===== config.mk =====
export PLATFORM = ihp-sg13g2
export DESIGN_NAME = cp0_write_sequencer
export DESIGN_NICKNAME = d
export VERILOG_FILES = /design/src/rtl/cp0_write_sequencer_pkg.sv /design/src/rtl/cp0_wb_write_buffer.sv /design/src/rtl/cp0_write_sequencer.sv
export SDC_FILE = /design/constraint.sdc
export NUM_CORES = 1
export LEC_CHECK = 0
export ABC_CLOCK_PERIOD_IN_PS = 1950
export BUFFER_PORTS_ARGS = -buffer_cell sg13g2_buf_1
export CAP_MARGIN = 20
export CORE_ASPECT_RATIO = 1.5
export CORE_MARGIN = 20
export CORE_UTILIZATION = 35
export CTS_CLUSTER_DIAMETER = 150
export DETAILED_ROUTE_END_ITERATION = 10
export MAX_ROUTING_LAYER = Metal4
export PLACE_DENSITY = 0.63
export REMOVE_ABC_BUFFERS = 1
export SLEW_MARGIN = 20
export SYNTH_ARGS = -nofsm -noshare
export SYNTH_HDL_FRONTEND = slang
export SYNTH_SLANG_ARGS = --single-unit

===== constraint.sdc =====
create_clock -name clk -period 1.95 [get_ports clk]
set_input_delay 0.0975 -clock clk [delete_from_list [all_inputs] [get_ports clk]]
set_output_delay 0.0975 -clock clk [all_outputs]
set_load 0.005 [all_outputs]

===== src/rtl/cp0_write_sequencer_pkg.sv =====
// Shared definitions for the CP0 write sequencer: register numbers,
// exception codes, Status/Cause bit positions and the sequencer state encoding.
package cp0_write_sequencer_pkg;

  localparam int CP0_ADDR_BUS = 8;

  // CP0 register numbers; the port address is {regnum, 3'b000}
  localparam logic [4:0] CP0_REG_BADVADDR = 5'd8;
  localparam logic [4:0] CP0_REG_COMPARE  = 5'd11;
  localparam logic [4:0] CP0_REG_STATUS   = 5'd12;
  localparam logic [4:0] CP0_REG_CAUSE    = 5'd13;
  localparam logic [4:0] CP0_REG_EPC      = 5'd14;

  localparam logic [4:0] EXC_ADEL = 5'd4;
  localparam logic [4:0] EXC_ADES = 5'd5;

  localparam int STATUS_EXL_BIT = 1;
  localparam int CAUSE_BD_BIT   = 31;

  localparam logic [31:0] STATUS_EXL_MASK = 32'h0000_0002;

  typedef enum logic [2:0] {
    IDLE     = 3'd0,
    W_EPC    = 3'd1,
    W_CAUSE  = 3'd2,
    W_STATUS = 3'd3,
    W_BADV   = 3'd4,
    W_ERET   = 3'd5
  } seq_state_t;

  function automatic logic [CP0_ADDR_BUS-1:0] cp0_addr(input logic [4:0] regnum);
    return {regnum, 3'b000};
  endfunction

  function automatic logic is_addr_exc(input logic [4:0] code);
    return (code == EXC_ADEL) || (code == EXC_ADES);
  endfunction

endpackage


===== src/rtl/cp0_wb_write_buffer.sv =====
// One-entry holding register for MTC0 writes that cannot use the CP0 port
// right away. A push while full overwrites, so the latest write wins.
// A push in the same cycle as a pop refills the entry.
module cp0_wb_write_buffer
  import cp0_write_sequencer_pkg::*;
(
  input  logic                    clk,
  input  logic                    rst_n,
  input  logic                    push,
  input  logic [CP0_ADDR_BUS-1:0] push_addr,
  input  logic [31:0]             push_data,
  input  logic                    pop,
  output logic                    buf_valid,
  output logic [CP0_ADDR_BUS-1:0] buf_addr,
  output logic [31:0]             buf_data
);

  // Hold the most recent deferred write until the sequencer drains it
  always_ff @(posedge clk or negedge rst_n) begin
    if (!rst_n) begin
      buf_valid <= 1'b0;
      buf_addr  <= '0;
      buf_data  <= '0;
    end else if (push) begin
      buf_valid <= 1'b1;
      buf_addr  <= push_addr;
      buf_data  <= push_data;
    end else if (pop) begin
      buf_valid <= 1'b0;
    end
  end

endmodule


===== src/rtl/cp0_write_sequencer.sv =====
// CP0 single-write-port sequencer: serialises exception/ERET commits and
// arbitrates them against MTC0 writes from WB.
// Optional feature macro: CP0_BADVADDR_EN (adds the BadVAddr write step for
// address-error exceptions).
//
// state    | meaning
// ---------+-----------------------------------------------------------
// IDLE     | port carries buffered or pass-through WB write
// W_EPC    | write EPC (skipped when Status.EXL already set)
// W_CAUSE  | write Cause with BD flag and ExcCode merged in
// W_STATUS | write Status with EXL set; redirect unless BadVAddr follows
// W_BADV   | write BadVAddr and redirect (CP0_BADVADDR_EN only)
// W_ERET   | write Status with EXL cleared and redirect to EPC
module cp0_write_sequencer
  import cp0_write_sequencer_pkg::*;
#(
  parameter logic [31:0] EXC_VECTOR = 32'hBFC0_0380
) (
  input  logic                    clk,
  input  logic                    rst_n,
  input  logic                    wb_cp0_write_en,
  input  logic [CP0_ADDR_BUS-1:0] wb_cp0_write_addr,
  input  logic [31:0]             wb_cp0_write_data,
  input  logic                    exc_req,
  input  logic [4:0]              exc_code,
  input  logic [31:0]             exc_pc,
  input  logic                    exc_in_delay_slot,
  input  logic [31:0]             exc_badvaddr,
  input  logic                    eret_req,
  input  logic [31:0]             status_i,
  input  logic [31:0]             cause_i,
  input  logic [31:0]             epc_i,
  output logic                    cp0_write_en,
  output logic [CP0_ADDR_BUS-1:0] cp0_write_addr,
  output logic [31:0]             cp0_write_data,
  output logic                    busy_o,
  output logic                    redirect_o,
  output logic [31:0]             redirect_pc_o
);

  seq_state_t state_q, state_d;

  logic [4:0]  code_q;
  logic [31:0] pc_q;
  logic        bd_q;

  logic                    idle;
  logic                    take_exc;
  logic                    buf_push;
  logic                    buf_pop;
  logic                    buf_valid;
  logic [CP0_ADDR_BUS-1:0] buf_addr;
  logic [31:0]             buf_data;

  assign idle     = (state_q == IDLE);
  assign take_exc = idle & exc_req;
  assign busy_o   = ~idle;

  // In IDLE the buffer owns the port, so a simultaneous WB write must wait
  assign buf_push = wb_cp0_write_en & (~idle | buf_valid);
  assign buf_pop  = idle & buf_valid;

  cp0_wb_write_buffer u_wb_buf (
    .clk       (clk),
    .rst_n     (rst_n),
    .push      (buf_push),
    .push_addr (wb_cp0_write_addr),
    .push_data (wb_cp0_write_data),
    .pop       (buf_pop),
    .buf_valid (buf_valid),
    .buf_addr  (buf_addr),
    .buf_data  (buf_data)
  );

  // Capture exception context when the sequence starts
  always_ff @(posedge clk or negedge rst_n) begin
    if (!rst_n) begin
      code_q <= '0;
      pc_q   <= '0;
      bd_q   <= 1'b0;
    end else if (take_exc) begin
      code_q <= exc_code;
      pc_q   <= exc_pc;
      bd_q   <= exc_in_delay_slot;
    end
  end

`ifdef CP0_BADVADDR_EN
  logic [31:0] badv_q;

  // Capture the faulting address alongside the rest of the context
  always_ff @(posedge clk or negedge rst_n) begin
    if (!rst_n) begin
      badv_q <= '0;
    end else if (take_exc) begin
      badv_q <= exc_badvaddr;
    end
  end
`else
  logic unused_badvaddr;
  assign unused_badvaddr = ^exc_badvaddr;
`endif

  // State register
  always_ff @(posedge clk or negedge rst_n) begin
    if (!rst_n) begin
      state_q <= IDLE;
    end else begin
      state_q <= state_d;
    end
  end

  // Next state and write-port / redirect decode
  always_comb begin
    state_d        = state_q;
    cp0_write_en   = 1'b0;
    cp0_write_addr = '0;
    cp0_write_data = '0;
    redirect_o     = 1'b0;
    redirect_pc_o  = '0;
    case (state_q)
      IDLE: begin
        if (buf_valid) begin
          cp0_write_en   = 1'b1;
          cp0_write_addr = buf_addr;
          cp0_write_data = buf_data;
        end else if (wb_cp0_write_en) begin
          cp0_write_en   = 1'b1;
          cp0_write_addr = wb_cp0_write_addr;
          cp0_write_data = wb_cp0_write_data;
        end
        if (exc_req) begin
          state_d = W_EPC;
        end else if (eret_req) begin
          state_d = W_ERET;
        end
      end
      W_EPC: begin
        // A nested exception under EXL must not clobber the original EPC
        cp0_write_en   = ~status_i[STATUS_EXL_BIT];
        cp0_write_addr = cp0_addr(CP0_REG_EPC);
        cp0_write_data = bd_q ? (pc_q - 32'd4) : pc_q;
        state_d        = W_CAUSE;
      end
      W_CAUSE: begin
        cp0_write_en                 = 1'b1;
        cp0_write_addr               = cp0_addr(CP0_REG_CAUSE);
        cp0_write_data               = cause_i;
        cp0_write_data[CAUSE_BD_BIT] = bd_q;
        cp0_write_data[6:2]          = code_q;
        state_d                      = W_STATUS;
      end
      W_STATUS: begin
        cp0_write_en   = 1'b1;
        cp0_write_addr = cp0_addr(CP0_REG_STATUS);
        cp0_write_data = status_i | STATUS_EXL_MASK;
`ifdef CP0_BADVADDR_EN
        if (is_addr_exc(code_q)) begin
          state_d = W_BADV;
        end else begin
          state_d       = IDLE;
          redirect_o    = 1'b1;
          redirect_pc_o = EXC_VECTOR;
        end
`else
        state_d       = IDLE;
        redirect_o    = 1'b1;
        redirect_pc_o = EXC_VECTOR;
`endif
      end
`ifdef CP0_BADVADDR_EN
      W_BADV: begin
        cp0_write_en   = 1'b1;
        cp0_write_addr = cp0_addr(CP0_REG_BADVADDR);
        cp0_write_data = badv_q;
        state_d        = IDLE;
        redirect_o     = 1'b1;
        redirect_pc_o  = EXC_VECTOR;
      end
`endif
      W_ERET: begin
        cp0_write_en   = 1'b1;
        cp0_write_addr = cp0_addr(CP0_REG_STATUS);
        cp0_write_data = status_i & ~STATUS_EXL_MASK;
        state_d        = IDLE;
        redirect_o     = 1'b1;
        redirect_pc_o  = epc_i;
      end
      default: begin
        state_d = IDLE;
      end
    endcase
  end

endmodule


==> impl_results.html, run 1 <==
<table>
<tr><th>Metric</th><th>Value</th></tr>
<tr><th colspan="2">Status</th></tr>
<tr><td>Run status</td><td>finished with violations</td></tr>
<tr><td>Violations in the final reports</td><td>fanout limit</td></tr>
<tr><th colspan="2">Power and ir drop</th></tr>
<tr><td>Power per cell area</td><td>675.7 nW/um^2</td></tr>
<tr><td>Highest ir drop seen on vdd</td><td>8196 uV</td></tr>
<tr><td>Leakage dissipation</td><td>831.0 nW</td></tr>
<tr><th colspan="2">Logic synthesis</th></tr>
<tr><td>Synth warn</td><td>1</td></tr>
<tr><td>Basic-gate share of the synthesized area counting and, or, nand and nor cells</td><td>0.1457</td></tr>
<tr><td>Register bit count reported by yosys</td><td>82</td></tr>
<tr><td>Synth Instances</td><td>499</td></tr>
<tr><td>Yosys top cell by area</td><td>dfrbpq_1</td></tr>
<tr><td>Cell types with the largest area share after synthesis</td><td>dfrbpq_1 (45%), mux2_1 (16%), a22oi_1 (7.1%), xnor2_1 (3.6%), and2_1 (3.6%)</td></tr>
<tr><td>Xor/xnor share of the synthesized area</td><td>0.03761</td></tr>
<tr><td>Top flip-flop cell by instance count after synthesis</td><td>dfrbpq_1</td></tr>
<tr><td>Area of the mapped netlist</td><td>8880 sq um</td></tr>
<tr><td>Main combinational cell family by area after synthesis</td><td>multiplexers</td></tr>
<tr><td>Complex-gate fraction of the synthesized area</td><td>0.1545</td></tr>
<tr><td>Synthesized area per cell</td><td>17.79 sq um</td></tr>
<tr><td>Mux contribution to synthesized area</td><td>0.1635</td></tr>
<tr><td>Synth cell types</td><td>29</td></tr>
<tr><td>Proportion of synthesized chip area in sequential cells</td><td>0.4525</td></tr>
<tr><td>Fraction of synthesized cell area taken by the top area cell type</td><td>0.4525</td></tr>
<tr><th colspan="2">Placement</th></tr>
<tr><td>Global placement routability congestion</td><td>0.7742</td></tr>
<tr><td>Post-place setup slack</td><td>0.4058 ns</td></tr>
<tr><td>Detailed Place HPWL</td><td>22.88 mm</td></tr>
<tr><td>IO buf count</td><td>247</td></tr>
<tr><th colspan="2">Global route</th></tr>
<tr><td>Vias in the first global route</td><td>5374</td></tr>
<tr><td>Wire length of the first global-routing pass</td><td>40.48 mm</td></tr>
<tr><td>Sum of overflow across all layers after global routing</td><td>0</td></tr>
<tr><td>Total Routing Usage GR</td><td>0.1275</td></tr>
<tr><td>Number of antenna violations at the first check in global routing</td><td>0</td></tr>
<tr><td>Largest net degree at the start of global routing</td><td>17</td></tr>
<tr><th colspan="2">Floorplanning</th></tr>
<tr><td>Row cnt</td><td>50</td></tr>
<tr><td>Total I/O pin count</td><td>286</td></tr>
<tr><td>Core region area</td><td>24490 sq um</td></tr>
<tr><td>Starting density of the core</td><td>0.3625</td></tr>
<tr><td>Die extent in y</td><td>235.1 microns</td></tr>
<tr><td>Count of inserted tapcells</td><td>0</td></tr>
<tr><td>Die footprint</td><td>39980 sq um</td></tr>
<tr><td>Width of the die</td><td>170.1 microns</td></tr>
<tr><th colspan="2">Worst setup path</th></tr>
<tr><td>Kind of critical path</td><td>reg -&gt; out</td></tr>
<tr><td>Max FO, Critical Path</td><td>8</td></tr>
<tr><td>CP Data Required Time</td><td>1.85 ns</td></tr>
<tr><td>Arrival time of the worst setup path</td><td>1.68 ns</td></tr>
<tr><td>Kind of start point of the critical path</td><td>flip-flop</td></tr>
<tr><td>Worst Setup End Kind</td><td>output port</td></tr>
<tr><td>Number of cells on the worst reg-to-reg path</td><td>6</td></tr>
<tr><th colspan="2">STA</th></tr>
<tr><td>Setup-failing EPs final</td><td>0</td></tr>
<tr><td>Slew at the pin closest to its max-slew limit</td><td>0.4045 ns</td></tr>
<tr><td>Slew margin rel.</td><td>0.8387</td></tr>
<tr><td>Unrepaired setup endpoints after global routing</td><td>no</td></tr>
<tr><td>Worst clock skew</td><td>0.01375 ns</td></tr>
<tr><td>Time the worst path needs with I/O delays and setup</td><td>1.782 ns</td></tr>
<tr><td>Final setup margin</td><td>0.1685 ns</td></tr>
<tr><td>Upper clock frequency limit</td><td>561.3 MHz</td></tr>
<tr><td>Max-fanout violation count</td><td>1</td></tr>
<tr><td>Number of max-slew violations in the final report</td><td>0</td></tr>
<tr><td>Final Hold Viols</td><td>0</td></tr>
<tr><td>Final clock period utilization by the worst path</td><td>0.9136</td></tr>
<tr><th colspan="2">Clock network</th></tr>
<tr><td>CTS tree</td><td>done</td></tr>
<tr><td>Worst-Skew Late Latency</td><td>0.30 ns</td></tr>
<tr><td>CTS Sinks</td><td>82</td></tr>
<tr><td>Clock buffer count from CTS</td><td>17</td></tr>
<tr><td>Clock root cell</td><td>buf_8</td></tr>
<tr><td>Maximum clock path buffer count</td><td>2</td></tr>
<tr><td>Clock transition time at the flip-flop clock pins of the worst setup and hold paths</td><td>0.03 ns</td></tr>
<tr><td>H-Tree Level Count</td><td>4</td></tr>
<tr><th colspan="2">Cells and area</th></tr>
<tr><td>Nets</td><td>1064</td></tr>
<tr><td>Final Core Density</td><td>0.5180</td></tr>
<tr><td>Most frequent standard cell in the layout excluding fill and tap cells</td><td>buf_1</td></tr>
<tr><td>Area growth syn-to-layout</td><td>42.89%</td></tr>
<tr><td>Fraction of layout instances using a drive strength above 1</td><td>0.05087</td></tr>
<tr><td>Antenna diode instance count</td><td>0</td></tr>
<tr><td>Highest-count cells in the layout ignoring fill and taps</td><td>buf_1 (308), dfrbpq_1 (82), mux2_1 (80)</td></tr>
<tr><th colspan="2">Detailed routing</th></tr>
<tr><td>Detailed-router iteration count before antenna repair</td><td>4</td></tr>
<tr><td>Metal2 wire length</td><td>14.06 mm</td></tr>
<tr><td>Routed wl Metal3</td><td>13.26 mm</td></tr>
<tr><td>Metal4 wire length</td><td>580 microns</td></tr>
<tr><td>Count of routing violations after the opening detailed-route iteration</td><td>266</td></tr>
<tr><td>Post-detailed-route DRC marker count</td><td>0</td></tr>
<tr><td>Routed WL per cell</td><td>32.26 microns</td></tr>
<tr><td>Via total after detailed routing</td><td>5170</td></tr>
<tr><td>Routed vias/inst</td><td>5.977</td></tr>
<tr><td>Total Wirelength</td><td>27.90 mm</td></tr>
<tr><td>Antenna viol nets, final</td><td>0</td></tr>
<tr><th colspan="2">Worst hold path</th></tr>
<tr><td>Type of the worst min-delay path</td><td>in -&gt; reg</td></tr>
<tr><td>Worst Hold Depth</td><td>2</td></tr>
<tr><th colspan="2">Run</th></tr>
<tr><td>Max-Cap Viols</td><td>0</td></tr>
</table>
==> worst max-delay path: stages (launching register included) <==
cell	delay [ns]
dfrbpq_1	0.24
nor2b_2	0.17
nand4_1	0.10
buf_1	0.19
buf_1	0.17
nor4_1	0.16
xnor2_1	0.14
o21ai_1	0.11
buf_1	0.11
==> metal layers <==
layer,up-vias,share of wire,track usage
Metal5,-,0,-
Metal4,0,0.021,0.0006838
Metal3,121,0.48,0.1505
Metal2,2432,0.50,0.2246
Metal1,2617,-,-
==> path summary, 6_finish.rpt <==
| check | start | to | slack, ns |
|---|---|---|---|
| max in group asynchronous | rst_n | u_wb_buf.buf_data[13] | 1.18 |
| max | bd_q | cp0_write_data[20] | 0.17 |
| max reg2reg | state_q[0] | u_wb_buf.buf_data[18] | 0.42 |
| min in group asynchronous | rst_n | state_q[0] | 0.19 |
| min | exc_pc[14] | pc_q[14] | 0.009 |
| min reg2reg | u_wb_buf.buf_data[24] | u_wb_buf.buf_data[24] | 0.32 |
==> flip-flops by register name, summed over array words and instances (netlist names) <==
register and cells:
code_q 5, u_wb_buf.buf_data 32, u_wb_buf.buf_valid 1, pc_q 32, state_q 3, bd_q 1, u_wb_buf.buf_addr 8
==> timing repair <==
item / in CTS / in global routing
endpoints found under the hold margin: 47 / 9
endpoints found under the setup margin: 0 / 22
resized for setup: 0 / 7
setup buffers: 0 / 2
hold buffers: 48 / 9
==> final cells by class <==
type,instances,area [sq um]
Timing Repair Buffer,379,3333
Inverter,8,45.36
Clock inverter,14,76.20
Sequential cell,82,4017
Fill cell,1374,11810
Clock buffer,17,749.3
Multi-Input combinational cell,365,4467
==> power by group <==
part | internal [mW] | total (mW) | switching [mW]
registers | 3.17 | 3.57 | 0.396
logic | 1.56 | 3.18 | 1.62
clock network | 1.25 | 1.83 | 0.581
==> Yosys cell counts, types with 4 or more instances <==
| library cell | instances |
|---|---|
| nor2_1 | 23 |
| buf_1 | 28 |
| a221oi_1 | 15 |
| a21o_1 | 17 |
| nor2b_1 | 9 |
| and2_1 | 35 |
| nor3_1 | 12 |
| dfrbpq_1 | 82 |
| nand2_1 | 16 |
| nand2b_1 | 4 |
| or2_1 | 6 |
| nor3_2 | 4 |
| nor4_2 | 4 |
| inv_1 | 7 |
| nand3_1 | 11 |
| mux2_1 | 80 |
| buf_2 | 13 |
| nor4_1 | 6 |
| xnor2_1 | 22 |
| a22oi_1 | 58 |
| o21ai_1 | 31 |
==> through the flow <==
| step | power, mW | hold slack, ns | cells | TNS [ns] | area, sq um |
|---|---|---|---|---|---|
| CTS | 8.582 | 0.00002751 | 854 | 0 | 12500 |
| floorplan | 5.331 | 0.1562 | 455 | -26.12 | 8515 |
| detailed placement | 6.663 | 0.2602 | 775 | 0 | 10890 |
| global placement | 6.586 | 0.2564 | 775 | 0 | 10890 |
| global route | 9.073 | 0.003687 | 865 | 0 | 12690 |
| finish | 8.573 | 0.008649 | 865 | 0 | 12690 |
==> kinds of logic after synthesis <==
logic type | Yosys count
flip-flops | 82
AO/OA/AOI/OAI | 124
multiplexers | 80
AND/OR/NAND/NOR | 138
buffers and inverters | 52
XOR/XNOR | 23
(Power assumes the default switching activity.)
==> run 2: changes to the inputs <==
--- a/config.mk
+++ b/config.mk
@@ -16,6 +16,7 @@
 export MAX_ROUTING_LAYER = Metal4
 export PLACE_DENSITY = 0.63
 export REMOVE_ABC_BUFFERS = 1
+export SETUP_SLACK_MARGIN = 0.2
 export SLEW_MARGIN = 20
 export SYNTH_ARGS = -nofsm -noshare
 export SYNTH_HDL_FRONTEND = slang
==> impl_results.html, run 2 (synthesis gave the netlist of run 1 again) <==
<table>
<tr><th>Metric</th><th>Value</th></tr>
<tr><th colspan="2">Status</th></tr>
<tr><td>Run status</td><td>finished with violations (unchanged)</td></tr>
<tr><td>Violations in the final reports</td><td>fanout limit (unchanged)</td></tr>
<tr><th colspan="2">Detailed routing</th></tr>
<tr><td>Total Wirelength</td><td>28.27 mm (was 27.90 mm)</td></tr>
<tr><td>Via total after detailed routing</td><td>5205 (was 5170)</td></tr>
<tr><td>Post-detailed-route DRC marker count</td><td>0 (unchanged)</td></tr>
<tr><td>Detailed-router iteration count before antenna repair</td><td>4 (unchanged)</td></tr>
<tr><td>Count of routing violations after the opening detailed-route iteration</td><td>274 (was 266)</td></tr>
<tr><td>Routed WL per cell</td><td>32.12 microns (was 32.26 microns)</td></tr>
<tr><td>Antenna viol nets, final</td><td>0 (unchanged)</td></tr>
<tr><td>Routed vias/inst</td><td>5.915 (was 5.977)</td></tr>
<tr><th colspan="2">Global route</th></tr>
<tr><td>Largest net degree at the start of global routing</td><td>17 (unchanged)</td></tr>
<tr><td>Sum of overflow across all layers after global routing</td><td>0 (unchanged)</td></tr>
<tr><td>Wire length of the first global-routing pass</td><td>40.55 mm (was 40.48 mm)</td></tr>
<tr><td>Vias in the first global route</td><td>5383 (was 5374)</td></tr>
<tr><td>Total Routing Usage GR</td><td>0.1278 (was 0.1275)</td></tr>
<tr><td>Number of antenna violations at the first check in global routing</td><td>0 (unchanged)</td></tr>
<tr><th colspan="2">Clock network</th></tr>
<tr><td>Clock root cell</td><td>buf_8 (unchanged)</td></tr>
<tr><td>CTS Sinks</td><td>82 (unchanged)</td></tr>
<tr><td>H-Tree Level Count</td><td>4 (unchanged)</td></tr>
<tr><td>Clock transition time at the flip-flop clock pins of the worst setup and hold paths</td><td>0.03 ns (about the same)</td></tr>
<tr><td>Worst-Skew Late Latency</td><td>0.30 ns (about the same)</td></tr>
<tr><td>Clock buffer count from CTS</td><td>17 (unchanged)</td></tr>
<tr><td>CTS tree</td><td>done (unchanged)</td></tr>
<tr><td>Maximum clock path buffer count</td><td>2 (unchanged)</td></tr>
<tr><th colspan="2">Power and ir drop</th></tr>
<tr><td>Leakage dissipation</td><td>819.4 nW (was 831.0 nW)</td></tr>
<tr><td>Power, Total</td><td>8.711 mW (was 8.573 mW)</td></tr>
<tr><td>Net switching share of the total power</td><td>0.3023 (was 0.3025)</td></tr>
<tr><td>Switch Pwr</td><td>2.633 mW (was 2.594 mW)</td></tr>
<tr><td>Fraction of power consumed by the clock network</td><td>0.210 (was 0.213)</td></tr>
<tr><td>Proportion of power drawn by flip-flops and latches</td><td>0.412 (was 0.416)</td></tr>
<tr><td>Power Internal</td><td>6.077 mW (was 5.979 mW)</td></tr>
<tr><td>Combinational share of power</td><td>0.378 (was 0.370)</td></tr>
<tr><td>Highest ir drop seen on vdd</td><td>9891 uV (was 8196 uV)</td></tr>
<tr><td>Power per cell area</td><td>672.9 nW/um^2 (was 675.7 nW/um^2)</td></tr>
<tr><th colspan="2">STA</th></tr>
<tr><td>Worst clock skew</td><td>0.01253 ns (was 0.01375 ns)</td></tr>
<tr><td>Max-fanout violation count</td><td>1 (unchanged)</td></tr>
<tr><td>Upper clock frequency limit</td><td>598.7 MHz (was 561.3 MHz)</td></tr>
<tr><td>Number of max-slew violations in the final report</td><td>0 (unchanged)</td></tr>
<tr><td>Setup-failing EPs final</td><td>0 (unchanged)</td></tr>
<tr><td>Slew at the pin closest to its max-slew limit</td><td>0.4132 ns (was 0.4045 ns)</td></tr>
<tr><td>Final Hold Viols</td><td>0 (unchanged)</td></tr>
<tr><td>Unrepaired setup endpoints after global routing</td><td>yes (was no)</td></tr>
<tr><td>Time the worst path needs with I/O delays and setup</td><td>1.670 ns (was 1.782 ns)</td></tr>
<tr><td>Final setup margin</td><td>0.2796 ns (was 0.1685 ns)</td></tr>
<tr><td>Final clock period utilization by the worst path</td><td>0.8566 (was 0.9136)</td></tr>
<tr><td>Slew margin rel.</td><td>0.8352 (was 0.8387)</td></tr>
<tr><td>Post-Route Setup TNS</td><td>0 ns (unchanged)</td></tr>
<tr><th colspan="2">Floorplanning</th></tr>
<tr><td>Width of the die</td><td>170.1 microns (unchanged)</td></tr>
<tr><td>Total I/O pin count</td><td>286 (unchanged)</td></tr>
<tr><td>Count of inserted tapcells</td><td>0 (unchanged)</td></tr>
<tr><td>Starting density of the core</td><td>0.3625 (unchanged)</td></tr>
<tr><td>Die footprint</td><td>39980 sq um (unchanged)</td></tr>
<tr><td>Row cnt</td><td>50 (unchanged)</td></tr>
<tr><td>Die extent in y</td><td>235.1 microns (unchanged)</td></tr>
<tr><td>Core region area</td><td>24490 sq um (unchanged)</td></tr>
<tr><th colspan="2">Placement</th></tr>
<tr><td>Cell area reported after detailed placement</td><td>10890 sq um (unchanged)</td></tr>
<tr><td>Post-place setup slack</td><td>0.4058 ns (unchanged)</td></tr>
<tr><td>Global placement routability congestion</td><td>0.7742 (unchanged)</td></tr>
<tr><td>Cell total after placement</td><td>775 (unchanged)</td></tr>
<tr><td>IO buf count</td><td>247 (unchanged)</td></tr>
<tr><td>Detailed Place HPWL</td><td>22.88 mm (unchanged)</td></tr>
<tr><th colspan="2">Cells and area</th></tr>
<tr><td>Highest-count cells in the layout ignoring fill and taps</td><td>buf_1 (313), mux2_1 (80), dfrbpq_1 (74) (was buf_1 (308), dfrbpq_1 (82), mux2_1 (80))</td></tr>
<tr><td>Area growth syn-to-layout</td><td>45.79% (was 42.89%)</td></tr>
<tr><td>Biggest registers after layout</td><td>pc_q: 32 flops, u_wb_buf.buf_data: 32 flops, u_wb_buf.buf_addr: 8 flops (unchanged)</td></tr>
<tr><td>Multi-input gate area in the final layout</td><td>4518 sq um (was 4467 sq um)</td></tr>
<tr><td>Final Instance Area</td><td>12950 sq um (was 12690 sq um)</td></tr>
<tr><td>Antenna diode instance count</td><td>0 (unchanged)</td></tr>
<tr><td>Non-filler instance count after layout</td><td>880 (was 865)</td></tr>
<tr><td>Sequential cell area</td><td>4032 sq um (was 4017 sq um)</td></tr>
<tr><td>Fill cell instance count of the final layout</td><td>1359 (was 1374)</td></tr>
<tr><td>Nets</td><td>1079 (was 1064)</td></tr>
<tr><td>Fraction of layout instances using a drive strength above 1</td><td>0.07955 (was 0.05087)</td></tr>
<tr><td>Most frequent standard cell in the layout excluding fill and tap cells</td><td>buf_1 (unchanged)</td></tr>
<tr><th colspan="2">Worst setup path</th></tr>
<tr><td>Worst Setup End Kind</td><td>output port (unchanged)</td></tr>
<tr><td>Max FO, Critical Path</td><td>5 (was 8)</td></tr>
<tr><td>Origin of the critical flop-to-flop path</td><td>state_q[0] (unchanged)</td></tr>
<tr><td>CP Data Required Time</td><td>1.85 ns (about the same)</td></tr>
<tr><td>Worst path cell trace</td><td>nor4_2, nand4_1, buf_4, nor4_2, mux2_1, a21o_1, buf_2 (was nor2b_2, nand4_1, buf_1, buf_1, nor4_1, xnor2_1, o21ai_1, buf_1)</td></tr>
<tr><td>Kind of start point of the critical path</td><td>flip-flop (unchanged)</td></tr>
<tr><td>Slowest library cell on the worst path</td><td>dfrbpq_1 (unchanged)</td></tr>
<tr><td>Worst path max stage delay</td><td>0.22 ns (was 0.24 ns)</td></tr>
<tr><td>Number of cells on the worst reg-to-reg path</td><td>7 (was 6)</td></tr>
<tr><td>Arrival time of the worst setup path</td><td>1.57 ns (was 1.68 ns)</td></tr>
<tr><td>Reg-to-Reg End</td><td>u_wb_buf.buf_data[18] (unchanged)</td></tr>
<tr><td>Kind of critical path</td><td>reg -&gt; out (unchanged)</td></tr>
<tr><td>Buffers and inverters on the worst path</td><td>2 (was 3)</td></tr>
<tr><td>Most prevalent standard cell on the critical path</td><td>nor4_2 (was buf_1)</td></tr>
<tr><td>Dominant delay contributor by cell family on the critical path</td><td>simple AND/OR/NAND/NOR gates (was buffers and inverters)</td></tr>
<tr><td>Register-to-register setup slack</td><td>0.44 ns (was 0.42 ns)</td></tr>
<tr><th colspan="2">Worst hold path</th></tr>
<tr><td>Type of the worst min-delay path</td><td>in -&gt; reg (unchanged)</td></tr>
<tr><td>Min-Delay Endpoint</td><td>pc_q[16] (was pc_q[14])</td></tr>
<tr><td>Start point of the worst min-delay path</td><td>exc_pc[16] (was exc_pc[14])</td></tr>
<tr><td>Worst Hold Depth</td><td>2 (unchanged)</td></tr>
<tr><th colspan="2">Run</th></tr>
<tr><td>Max-Cap Viols</td><td>0 (unchanged)</td></tr>
</table>
run 2: cell types whose count changed in the layout (fill, tap and decap cells not counted), moves of 3 or more:
| cell | change |
|---|---|
| nor4_1 | -3 |
| buf_8 | +3 |
| buf_4 | +4 |
| dfrbpq_2 | +8 |
| nor4_2 | +3 |
| dfrbpq_1 | -8 |
| buf_1 | +5 |
| buf_2 | +3 |
run 2: layout make-up:
type / instances / share of cell area
Timing Repair Buffer: 394 / 0.2723
Clock inverter: 14 / 0.005886
Sequential cell: 82 / 0.3114
Clock buffer: 17 / 0.05788
Inverter: 8 / 0.003504
Multi-Input combinational cell: 365 / 0.3490
run 2: power by group through the flow:
stage          Sequential (mW)  Clock, mW  Combinational, mW
6_report                  3.59       1.83               3.29
5_1_grt                   3.65       1.92               3.64
4_1_cts                   3.57       1.85               3.19
3_5_place_dp              3.58          0               3.09
3_3_place_gp              3.54          0               3.04
2_1_floorplan             3.49          0               1.84
run 2: layer usage:
metal | share of wire | up-vias | GRT usage | wire length (microns)
Metal5 | 0 | - | - | 0
Metal2 | 0.51 | 2469 | 0.2254 | 14450
Metal3 | 0.47 | 90 | 0.1505 | 13360
Metal1 | - | 2646 | - | -
Metal4 | 0.016 | 0 | 0.0006838 | 457
run 2: worst reg2reg max path, delay by kind of cell, from the launching register on:
| kind | cells | stage delay [ns] |
|---|---|---|
| AOI/OAI and AO/OA | 1 | 0.10 |
| buffers and inverters | 4 | 0.70 |
| DFF | 1 | 0.22 |
| muxes | 1 | 0.21 |
| and+or+nand+nor | 1 | 0.15 |
run 2: per-stage QoR:
stage,util,hold WS [ns]
3_3_place_gp,0.4447,0.2564
2_1_floorplan,-,0.1562
3_5_place_dp,0.4447,0.2602
4_1_cts,0.5129,0.00002751
6_report,0.5285,0.008963
5_1_grt,0.5285,0.003760
run 2: worst max path at each step:
| stage | cells past startpoint | slack [ns] | to | startpoint |
|---|---|---|---|---|
| global route | 8 | 0.15 | cp0_write_data[27] | pc_q[22] |
| global placement | 8 | 0.42 | cp0_write_data[22] | bd_q |
| CTS | 8 | 0.20 | cp0_write_data[20] | bd_q |
| finish | 7 | 0.28 | cp0_write_data[31] | pc_q[10] |
| floorplan | 4 | -0.65 | u_wb_buf.buf_addr[0] | state_q[1] |
| detailed placement | 8 | 0.41 | cp0_write_data[20] | bd_q |
run 2: timing repair:
item	CTS	global route
setup buffers	3	14
gates resized for setup	10	31
pin swaps	1	12
hold buffers	48	9
endpoints found under the setup margin	28	41
endpoints found under the hold margin	47	9
==> run 3: changes to the inputs <==
--- a/config.mk
+++ b/config.mk
@@ -11,9 +11,9 @@
 export CORE_ASPECT_RATIO = 1.5
 export CORE_MARGIN = 20
 export CORE_UTILIZATION = 35
+export CTS_BUF_LIST = sg13g2_buf_16
 export CTS_CLUSTER_DIAMETER = 150
 export DETAILED_ROUTE_END_ITERATION = 10
-export MAX_ROUTING_LAYER = Metal4
 export PLACE_DENSITY = 0.63
 export REMOVE_ABC_BUFFERS = 1
 export SETUP_SLACK_MARGIN = 0.2
==> impl_results.html, run 3 (synthesis gave the netlist of run 1 again) <==
<table>
<tr><th>Metric</th><th>Value</th></tr>
<tr><th colspan="2">Status</th></tr>
<tr><td>Run status</td><td>finished with violations (unchanged)</td></tr>
<tr><td>Violations in the final reports</td><td>fanout limit (unchanged)</td></tr>
<tr><th colspan="2">Cells and area</th></tr>
<tr><td>Highest-count cells in the layout ignoring fill and taps</td><td>buf_1 (310), mux2_1 (80), dfrbpq_1 (80) (was buf_1 (313), mux2_1 (80), dfrbpq_1 (74))</td></tr>
<tr><td>Non-filler instance count after layout</td><td>814 (was 880)</td></tr>
<tr><td>Antenna diode instance count</td><td>0 (unchanged)</td></tr>
<tr><td>Nets</td><td>1013 (was 1079)</td></tr>
<tr><td>Biggest registers after layout</td><td>pc_q: 32 flops, u_wb_buf.buf_data: 32 flops, u_wb_buf.buf_addr: 8 flops (unchanged)</td></tr>
<tr><td>Most frequent standard cell in the layout excluding fill and tap cells</td><td>buf_1 (unchanged)</td></tr>
<tr><td>Final Instance Area</td><td>11900 sq um (was 12950 sq um)</td></tr>
<tr><td>Fraction of layout instances using a drive strength above 1</td><td>0.06634 (was 0.07955)</td></tr>
<tr><td>Final Core Density</td><td>0.4856 (was 0.5285)</td></tr>
<tr><td>Area growth syn-to-layout</td><td>33.96% (was 45.79%)</td></tr>
<tr><th colspan="2">Worst setup path</th></tr>
<tr><td>Arrival time of the worst setup path</td><td>1.56 ns (was 1.57 ns)</td></tr>
<tr><td>Origin of the critical flop-to-flop path</td><td>state_q[1] (was state_q[0])</td></tr>
<tr><td>Reg-to-Reg End</td><td>u_wb_buf.buf_data[18] (unchanged)</td></tr>
<tr><td>Worst Setup End Kind</td><td>output port (unchanged)</td></tr>
<tr><td>Slowest library cell on the worst path</td><td>dfrbpq_1 (unchanged)</td></tr>
<tr><td>Kind of start point of the critical path</td><td>flip-flop (unchanged)</td></tr>
<tr><td>Worst path max stage delay</td><td>0.23 ns (was 0.22 ns)</td></tr>
<tr><td>Worst path cell trace</td><td>nor2b_2, nand4_1, buf_2, buf_1, nor4_1, xnor2_1, o21ai_1, buf_1 (was nor4_2, nand4_1, buf_4, nor4_2, mux2_1, a21o_1, buf_2)</td></tr>
<tr><td>Number of cells on the worst reg-to-reg path</td><td>6 (was 7)</td></tr>
<tr><td>CP Data Required Time</td><td>1.85 ns (about the same)</td></tr>
<tr><td>Kind of critical path</td><td>reg -&gt; out (unchanged)</td></tr>
<tr><td>Most prevalent standard cell on the critical path</td><td>buf_1 (was nor4_2)</td></tr>
<tr><td>Max FO, Critical Path</td><td>8 (was 5)</td></tr>
<tr><td>Register-to-register setup slack</td><td>0.49 ns (was 0.44 ns)</td></tr>
<tr><th colspan="2">Global route</th></tr>
<tr><td>Largest net degree at the start of global routing</td><td>17 (unchanged)</td></tr>
<tr><td>Number of antenna violations at the first check in global routing</td><td>0 (unchanged)</td></tr>
<tr><td>Sum of overflow across all layers after global routing</td><td>0 (unchanged)</td></tr>
<tr><td>Wire length of the first global-routing pass</td><td>39.21 mm (was 40.55 mm)</td></tr>
<tr><td>Vias in the first global route</td><td>5127 (was 5383)</td></tr>
<tr><td>Total Routing Usage GR</td><td>0.08991 (was 0.1278)</td></tr>
<tr><th colspan="2">Power and ir drop</th></tr>
<tr><td>Power, Total</td><td>8.563 mW (was 8.711 mW)</td></tr>
<tr><td>Leakage dissipation</td><td>860.4 nW (was 819.4 nW)</td></tr>
<tr><td>Highest ir drop seen on vdd</td><td>15430 uV (was 9891 uV)</td></tr>
<tr><td>Power per cell area</td><td>719.9 nW/um^2 (was 672.9 nW/um^2)</td></tr>
<tr><th colspan="2">Clock network</th></tr>
<tr><td>Clock buffer count from CTS</td><td>17 (unchanged)</td></tr>
<tr><td>CTS Sinks</td><td>82 (unchanged)</td></tr>
<tr><td>Clock transition time at the flip-flop clock pins of the worst setup and hold paths</td><td>0.02 ns (was 0.03 ns)</td></tr>
<tr><td>Clock root cell</td><td>buf_16 (was buf_8)</td></tr>
<tr><td>Maximum clock path buffer count</td><td>2 (unchanged)</td></tr>
<tr><td>CTS tree</td><td>done (unchanged)</td></tr>
<tr><td>H-Tree Level Count</td><td>4 (unchanged)</td></tr>
<tr><td>Worst-Skew Late Latency</td><td>0.22 ns (was 0.30 ns)</td></tr>
<tr><th colspan="2">Placement</th></tr>
<tr><td>Cell area reported after detailed placement</td><td>10890 sq um (unchanged)</td></tr>
<tr><td>Detailed Place HPWL</td><td>22.88 mm (unchanged)</td></tr>
<tr><td>Global placement routability congestion</td><td>0.6136 (was 0.7742)</td></tr>
<tr><td>Cell total after placement</td><td>775 (unchanged)</td></tr>
<tr><td>IO buf count</td><td>247 (unchanged)</td></tr>
<tr><th colspan="2">Worst hold path</th></tr>
<tr><td>Type of the worst min-delay path</td><td>in -&gt; reg (unchanged)</td></tr>
<tr><td>Min-Delay Endpoint</td><td>state_q[2] (was pc_q[16])</td></tr>
<tr><td>Worst Hold Depth</td><td>3 (was 2)</td></tr>
<tr><td>Start point of the worst min-delay path</td><td>eret_req (was exc_pc[16])</td></tr>
<tr><th colspan="2">Floorplanning</th></tr>
<tr><td>Row cnt</td><td>50 (unchanged)</td></tr>
<tr><td>Starting density of the core</td><td>0.3625 (unchanged)</td></tr>
<tr><td>Die extent in y</td><td>235.1 microns (unchanged)</td></tr>
<tr><td>Total I/O pin count</td><td>286 (unchanged)</td></tr>
<tr><td>Count of inserted tapcells</td><td>0 (unchanged)</td></tr>
<tr><td>Width of the die</td><td>170.1 microns (unchanged)</td></tr>
<tr><td>Die footprint</td><td>39980 sq um (unchanged)</td></tr>
<tr><td>Core region area</td><td>24490 sq um (unchanged)</td></tr>
<tr><th colspan="2">Detailed routing</th></tr>
<tr><td>Routed vias/inst</td><td>5.986 (was 5.915)</td></tr>
<tr><td>Count of routing violations after the opening detailed-route iteration</td><td>230 (was 274)</td></tr>
<tr><td>Detailed-router iteration count before antenna repair</td><td>4 (unchanged)</td></tr>
<tr><td>Via total after detailed routing</td><td>4873 (was 5205)</td></tr>
<tr><td>Post-detailed-route DRC marker count</td><td>0 (unchanged)</td></tr>
<tr><td>Total Wirelength</td><td>27.01 mm (was 28.27 mm)</td></tr>
<tr><td>Antenna viol nets, final</td><td>0 (unchanged)</td></tr>
<tr><td>Routed WL per cell</td><td>33.18 microns (was 32.12 microns)</td></tr>
<tr><th colspan="2">STA</th></tr>
<tr><td>Max-fanout violation count</td><td>1 (unchanged)</td></tr>
<tr><td>Upper clock frequency limit</td><td>604.9 MHz (was 598.7 MHz)</td></tr>
<tr><td>Final clock period utilization by the worst path</td><td>0.8477 (was 0.8566)</td></tr>
<tr><td>Time the worst path needs with I/O delays and setup</td><td>1.653 ns (was 1.670 ns)</td></tr>
<tr><td>Final Hold Viols</td><td>0 (unchanged)</td></tr>
<tr><td>Number of max-slew violations in the final report</td><td>0 (unchanged)</td></tr>
<tr><td>Worst clock skew</td><td>0.01357 ns (was 0.01253 ns)</td></tr>
<tr><td>Unrepaired setup endpoints after global routing</td><td>yes (unchanged)</td></tr>
<tr><td>Setup-failing EPs final</td><td>0 (unchanged)</td></tr>
<tr><td>Slew at the pin closest to its max-slew limit</td><td>0.4027 ns (was 0.4132 ns)</td></tr>
<tr><td>Slew margin rel.</td><td>0.8394 (was 0.8352)</td></tr>
<tr><th colspan="2">Run</th></tr>
<tr><td>Max-Cap Viols</td><td>0 (unchanged)</td></tr>
</table>
-- run 3: through the flow --
step                worst slack, ns  hold slack (ns)  setup TNS [ns]
finish                       0.2969          0.04774               0
global route                 0.1724          0.02140               0
CTS                          0.2003          0.01920               0
detailed placement           0.4058           0.2602               0
global placement             0.4247           0.2564               0
floorplan                   -0.6531           0.1562          -26.12
-- run 3: routing by layer --
| layer | wire [microns] | vias up | share of wire | global-route usage |
|---|---|---|---|---|
| Metal5 | 0 | - | 0 | 0 |
| Metal4 | 409 | 0 | 0.015 | 0.0002279 |
| Metal3 | 13200 | 72 | 0.49 | 0.1505 |
| Metal2 | 13390 | 2286 | 0.50 | 0.2158 |
| Metal1 | - | 2515 | - | - |
-- run 3: final cells by class --
class,instances,area (sq um)
Sequential cell,82,4021
Clock buffer,17,771.1
Multi-Input combinational cell,365,4500
Clock inverter,14,76.20
Timing Repair Buffer,328,2482
Inverter,8,45.36
Fill cell,1443,12600
-- run 3: power breakdown --
| group | internal, mW | switching (mW) |
|---|---|---|
| clock | 1.28 | 0.583 |
| sequential | 3.18 | 0.403 |
| combinational | 1.53 | 1.59 |
-- run 3: worst max path at each step --
stage / from / endpoint / slack [ns] / cells past startpoint
finish: bd_q / cp0_write_data[20] / 0.30 / 8
CTS: state_q[2] / cp0_write_data[23] / 0.20 / 8
floorplan: state_q[1] / u_wb_buf.buf_addr[0] / -0.65 / 4
detailed placement: bd_q / cp0_write_data[20] / 0.41 / 8
global placement: bd_q / cp0_write_data[22] / 0.42 / 8
global route: bd_q / cp0_write_data[20] / 0.17 / 8
-- run 3: critical path: cells and delay by family, from the launching register on --
kind            cells  cell delay, ns
compound gates      1            0.11
xor+xnor            1            0.14
buf+inv             3            0.41
flops               1            0.23
simple gates        3            0.45
-- run 3: timing repair --
action | CTS | global route
endpoints found under the hold margin | 0 | 1
setup buffers | 2 | 5
hold buffers | 0 | 1
pin swaps | 1 | 6
resized for setup | 3 | 17
setup endpoints to repair | 12 | 29
